File: config.mk
export PLATFORM = ihp-sg13g2
export DESIGN_NAME = seg_display_decoder_flat
export DESIGN_NICKNAME = d
export VERILOG_FILES = /design/src/rtl/seg_display_decoder_if.sv /design/src/rtl/seg_display_decoder.sv /design/src/flat_wrapper.sv
export SDC_FILE = /design/constraint.sdc
export NUM_CORES = 1
export LEC_CHECK = 0
export BUFFER_PORTS_ARGS = -buffer_cell sg13g2_buf_2
export CAP_MARGIN = 20
export CELL_PAD_IN_SITES_DETAIL_PLACEMENT = 0
export CELL_PAD_IN_SITES_GLOBAL_PLACEMENT = 1
export CORE_MARGIN = 20
export CORE_UTILIZATION = 43
export DETAILED_ROUTE_END_ITERATION = 8
export PLACE_DENSITY_LB_ADDON = 0.1
export SLEW_MARGIN = 20
export SYNTH_ARGS = -nofsm -noshare
export SYNTH_HDL_FRONTEND = slang
export SYNTH_SLANG_ARGS = --single-unit
File: constraint.sdc
create_clock -name clk -period 1.9 [get_ports clk]
set_input_delay 0.19 -clock clk [delete_from_list [all_inputs] [get_ports clk]]
set_output_delay 0.19 -clock clk [all_outputs]
set_load 0.005 [all_outputs]
File: src/rtl/seg_display_decoder_if.sv
// seg_display_decoder_if: multiplexed 7-segment display inputs and captured-frame outputs
// of seg_display_decoder.
interface seg_display_decoder_if;
   logic [6:0]  segmentDisplay;
   logic [3:0]  an;
   logic        dp;
   logic [15:0] digits;
   logic [13:0] value;
   logic        valid;
   logic        frame_err;
   modport master (output segmentDisplay, an, dp, input digits, value, valid, frame_err);
   modport slave (input segmentDisplay, an, dp, output digits, value, valid, frame_err);
endinterface

File: src/rtl/seg_display_decoder.sv
// seg_display_decoder: rebuilds a 4-digit BCD/binary frame by sniffing a multiplexed 7-seg display.
// Optional SEG_DECODER_DP_CHECK_EN: a lit decimal point at capture marks the frame erroneous.
module seg_display_decoder #(
   parameter int STABLE_CYCLES = 4
) (
   input logic clk,
   input logic reset,
   seg_display_decoder_if.slave bus
);
   typedef enum logic [1:0] {IDLE, SETTLE, HOLD, EMIT} state_t;
`ifdef SEG_DECODER_DP_CHECK_EN
   localparam int W = 12;
   logic [W-1:0] cur;
   logic dp_err;
   assign cur = {bus.an, bus.segmentDisplay, bus.dp};
   assign dp_err = ~bus.dp;
`else
   localparam int W = 11;
   logic [W-1:0] cur;
   logic dp_err;
   assign cur = {bus.an, bus.segmentDisplay};
   assign dp_err = 1'b0;
`endif
   state_t state;
   logic [7:0] cnt;
   logic [W-1:0] lat;
   logic [3:0] cap, err, sel;
   logic [15:0] dreg;
   logic [4:0] dv;
   logic [1:0] slot;
   logic an_ok, stable;
   function automatic logic [4:0] seg_dec(input logic [6:0] s);
      case (s)
         7'b1000000: seg_dec = 5'd0;
         7'b1111001: seg_dec = 5'd1;
         7'b0100100: seg_dec = 5'd2;
         7'b0110000: seg_dec = 5'd3;
         7'b0011001: seg_dec = 5'd4;
         7'b0010010: seg_dec = 5'd5;
         7'b0000010: seg_dec = 5'd6;
         7'b1111000: seg_dec = 5'd7;
         7'b0000000: seg_dec = 5'd8;
         7'b0010000: seg_dec = 5'd9;
         default:    seg_dec = 5'b10000;
      endcase
   endfunction
   always_comb begin
      an_ok = (bus.an == 4'b1110) || (bus.an == 4'b1101) || (bus.an == 4'b1011) || (bus.an == 4'b0111);
      sel = ~bus.an;
      slot = !bus.an[0] ? 2'd0 : !bus.an[1] ? 2'd1 : !bus.an[2] ? 2'd2 : 2'd3;
      dv = seg_dec(bus.segmentDisplay);
      stable = (cur == lat) && (cnt + 8'd1 == 8'(STABLE_CYCLES));
   end
   always_ff @(posedge clk) begin
      if (reset) begin
         state <= IDLE;
         cnt <= '0;
         lat <= '0;
         cap <= '0;
         err <= '0;
         dreg <= '0;
         bus.digits <= '0;
         bus.value <= '0;
         bus.valid <= 1'b0;
         bus.frame_err <= 1'b0;
      end else begin
         bus.valid <= 1'b0;
         case (state)
            IDLE: if (an_ok) begin
               lat <= cur;
               cnt <= 8'd1;
               state <= SETTLE;
            end
            SETTLE, HOLD: if (cur != lat) begin
               lat <= cur;
               cnt <= 8'd1;
               state <= an_ok ? SETTLE : IDLE;
            end else if (state == SETTLE) begin
               cnt <= cnt + 8'd1;
               if (stable) begin
                  dreg[{slot, 2'b00} +: 4] <= dv[3:0];
                  cap[slot] <= 1'b1;
                  err[slot] <= dv[4] | dp_err;
                  // completing the frame skips HOLD so valid lands one clock after this capture
                  state <= ((cap | sel) == 4'hf) ? EMIT : HOLD;
               end
            end
            EMIT: begin
               bus.digits <= dreg;
               bus.value <= 14'(dreg[15:12]) * 14'd1000 + 14'(dreg[11:8]) * 14'd100
                          + 14'(dreg[7:4]) * 14'd10 + 14'(dreg[3:0]);
               bus.frame_err <= |err;
               bus.valid <= 1'b1;
               cap <= '0;
               err <= '0;
               state <= IDLE;
            end
            default: state <= IDLE;
         endcase
      end
   end
endmodule

File: src/flat_wrapper.sv
// flat-port wrapper written by rule: the top's interface ports become plain ports
module seg_display_decoder_flat 
#(
   parameter int STABLE_CYCLES = 4
)
  (clk, reset, bus_segmentDisplay, bus_an, bus_dp, bus_digits, bus_value, bus_valid, bus_frame_err);
  seg_display_decoder_if bus_i ();
  input logic clk;
  input logic reset;
  input wire logic [$bits(bus_i.segmentDisplay)-1:0] bus_segmentDisplay;
  input wire logic [$bits(bus_i.an)-1:0] bus_an;
  input wire logic [$bits(bus_i.dp)-1:0] bus_dp;
  output wire logic [$bits(bus_i.digits)-1:0] bus_digits;
  output wire logic [$bits(bus_i.value)-1:0] bus_value;
  output wire logic [$bits(bus_i.valid)-1:0] bus_valid;
  output wire logic [$bits(bus_i.frame_err)-1:0] bus_frame_err;
  assign bus_i.segmentDisplay = bus_segmentDisplay;
  assign bus_i.an = bus_an;
  assign bus_i.dp = bus_dp;
  assign bus_digits = bus_i.digits;
  assign bus_value = bus_i.value;
  assign bus_valid = bus_i.valid;
  assign bus_frame_err = bus_i.frame_err;
  seg_display_decoder #(.STABLE_CYCLES(STABLE_CYCLES)) u_core (.clk(clk), .reset(reset), .bus(bus_i));
endmodule
==> metrics.cfg <==
[clock_network]
tritoncts = done
clk_pin_slew_ps = 30
htree_levels = 4
worstSkewPairLatency_ps = 310
cts_buffers = 17
clkSinkCount = 76
clk_path_buf_depth = 2
cts_root_buf = buf_8

[placed_design]
place_congestion = 0.482
pre_cts_ws_ps = -94.2
dp_hpwl_um = 15300
port_buffers = 44
place_area_mm2 = 0.0104

[detailed_routing]
drt_iter0_drc = 282
drt_first_pass_iters = 4
via_count = 4968
wirelength_um = 19700
vias_per_cell = 5.52
antenna_left = 0
wl_per_cell_um = 21.9
drc = 0

[worst_setup_path]
critical_path_peak_fanout = 4
r2r_slack_ps = -40
end_kind = flip-flop
cp.arrival_ps = 2110
cp-start-kind = flip-flop
path_class = flip-flop to flip-flop
crit_required_ps = 2080

[synthesis]
synth.avg_cell_area_um2 = 13.8
synthDistinctLibCells = 32
yosysMostFrequentCell = nand2_1
postSynthCellCount = 662
ys_seq_area_share_pct = 40.7
synth_top_area_cell = dfrbpq_1
yosysWarnings = 1
syn_area_mm2 = 0.00914
synth_top_flop_cell = dfrbpq_1
ys_top_cells_by_area = dfrbpq_1 (41%), nand2_1 (9.6%), a21oi_1 (7.8%)
synthTopCellsByCount = nand2_1 (121), a21oi_1 (79), dfrbpq_1 (76), buf_1 (43), nor2_1 (43)
synth_top_area_share_pct = 40.7
synth-seq-cells = 76

[power]
p_int_mw = 3.51
netSwitchingFraction_pct = 15.7
combPwrFrac_pct = 3.7
p_leak_nw = 594
powerDensity_mw_per_mm2 = 357
vdd_drop_max_v = 0.00827
p_switching_mw = 0.654
p_clk_share_pct = 43.4
seq_power_share_pct = 52.9

[floorplanning]
core-area_mm2 = 0.0203
placementRows = 37
taps = 0
die_h_um = 186
fp.dieW_um = 186
fp.dieArea_mm2 = 0.0345
initial_core_util_pct = 44.9
pin_count = 46

[sta]
max_freq_mhz = 516
min_period_over_period_pct = 102
relSlewSlack_pct = 80.2
finalSetupTns_ps = -56.7
slew_viol_final = 0
grt_setup_unrepaired = yes
fanout_violations = 1
worst_hold_slack_ps = 115
report.final.hold_viol_count = 0
fin_crit_ps = 1940
finalSetupViolCount = 2
tightest_slew_ps = 496
setup_slack_ps = -38.6
clock_skew_ps = 15.7

[cells_and_area]
syn_to_final_growth_pct = 27.6
diodes = 0
fin_area_mm2 = 0.0117
drive_above_1_share_pct = 11.6
finalNetCount = 912

[global_routing]
grt_usage_pct = 7.93
grt_pass1_vias = 5007
overflow = 0
antenna_found_initial = 0
grt_max_degree = 17
grt_first_pass_wirelength_um = 31500

[status]
violations = max-fanout violations, negative setup slack
status = finished with violations

[min_path]
min_path_type = input port to flip-flop

[job]
maxCapViolations = 0

-- power by group through the flow --
stage	logic, mW	registers (mW)	clock network (mW)
2_1_floorplan	0.112	2.22	0
3_3_place_gp	0.148	2.22	0
3_5_place_dp	0.149	2.22	0
4_1_cts	0.150	2.20	1.85
5_1_grt	0.174	2.21	1.92
6_report	0.153	2.21	1.81
-- metrics by stage --
step	util, %	instances	power, mW
global route	57.3	900	4.30
CTS	55.9	871	4.21
global placement	51.1	828	2.37
detailed placement	51.1	828	2.37
finish	57.3	900	4.17
floorplan	-	737	2.33
-- cells in the final DEF (no fill, tap or decap), drive strengths merged --
cell type / Yosys / final
and2: 17 / 17
or2: 10 / 10
nor4: 5 / 5
nand4: 10 / 10
or4: 1 / 1
inv: 22 / 26
nor3: 25 / 25
a21oi: 80 / 80
or3: 1 / 1
nand3b: 12 / 12
xnor2: 39 / 39
nand3: 26 / 26
nor2: 44 / 44
xor2: 11 / 11
tiehi: 1 / 76
a21o: 11 / 11
a22oi: 14 / 14
dfrbpq: 76 / 76
nor2b: 9 / 9
mux2: 2 / 2
a221oi: 8 / 8
and3: 4 / 4
o21ai: 40 / 40
nand2: 121 / 121
buf: 57 / 216
nand2b: 16 / 16
-- routing by layer --
metal / global-route usage (%) / routed length, um / vias up / part of all wire (%)
Metal1: - / - / 2689 / -
Metal2: 20.5 / 11000 / 2177 / 56
Metal3: 12.0 / 8200 / 102 / 42
Metal4: 0.250 / 493 / 0 / 2.5
Metal5: 0 / 0 / - / 0
-- cell type report --
| type | instances | area [um2] |
|---|---|---|
| tie cells | 76 | 552 |
| inverters | 22 | 120 |
| repair buffers | 199 | 1610 |
| clock buffers | 17 | 749 |
| flip-flops and latches | 76 | 3740 |
| multi-input cells | 506 | 4870 |
| fillers | 1171 | 8680 |
| clock inverters | 4 | 21.8 |
-- state kept, by name (all words and copies together) (netlist names) --
signal and flops:
u_core.bus.digits 15, u_core.bus.frame_err 1, u_core.bus.valid 1, u_core.bus.value 14
u_core.cap 4, u_core.cnt 8, u_core.dreg 16, u_core.err 4
u_core.lat 11, u_core.state 2
-- logic make-up after synthesis --
group / share of synthesized area [%]
compound gates: 16.4
simple gates: 27.8
mux: 0.397
other cells: 0.0794
buf+inv: 6.57
flops: 40.7
xor+xnor: 7.94
-- repair_timing --
item	in CTS	in global routing
endpoints found under the hold margin	0	0
setup buffers	22	32
endpoints found under the setup margin	6	23
gates resized for setup	10	15
hold buffers	0	0
pin swaps	23	32
-- critical path: stages, from the launching register on --
cell      delay, ps
dfrbpq_1        230
xnor2_1         120
xnor2_1         140
buf_2           120
buf_1            70
buf_1            70
buf_1            70
buf_1            70
buf_1            60
buf_1            70
buf_1            80
buf_1            70
buf_1            60
buf_1            60
buf_1            70
buf_1            60
buf_1            70
xnor2_1          90
xnor2_1         120
nor2_2           60
nor3_2           80
-- path summary, 6_finish.rpt --
path / endpoint / startpoint / cells after the start
worst max register to register: u_core.bus.value[3] / u_core.dreg[9] / 20
worst max-delay path: u_core.bus.value[3] / u_core.dreg[9] / 20
worst min register to register: u_core.bus.value[4] / u_core.bus.value[4] / 2
worst min-delay path: u_core.lat[7] / bus_an[0] / 3
Power figures use the tool's default switching activity.
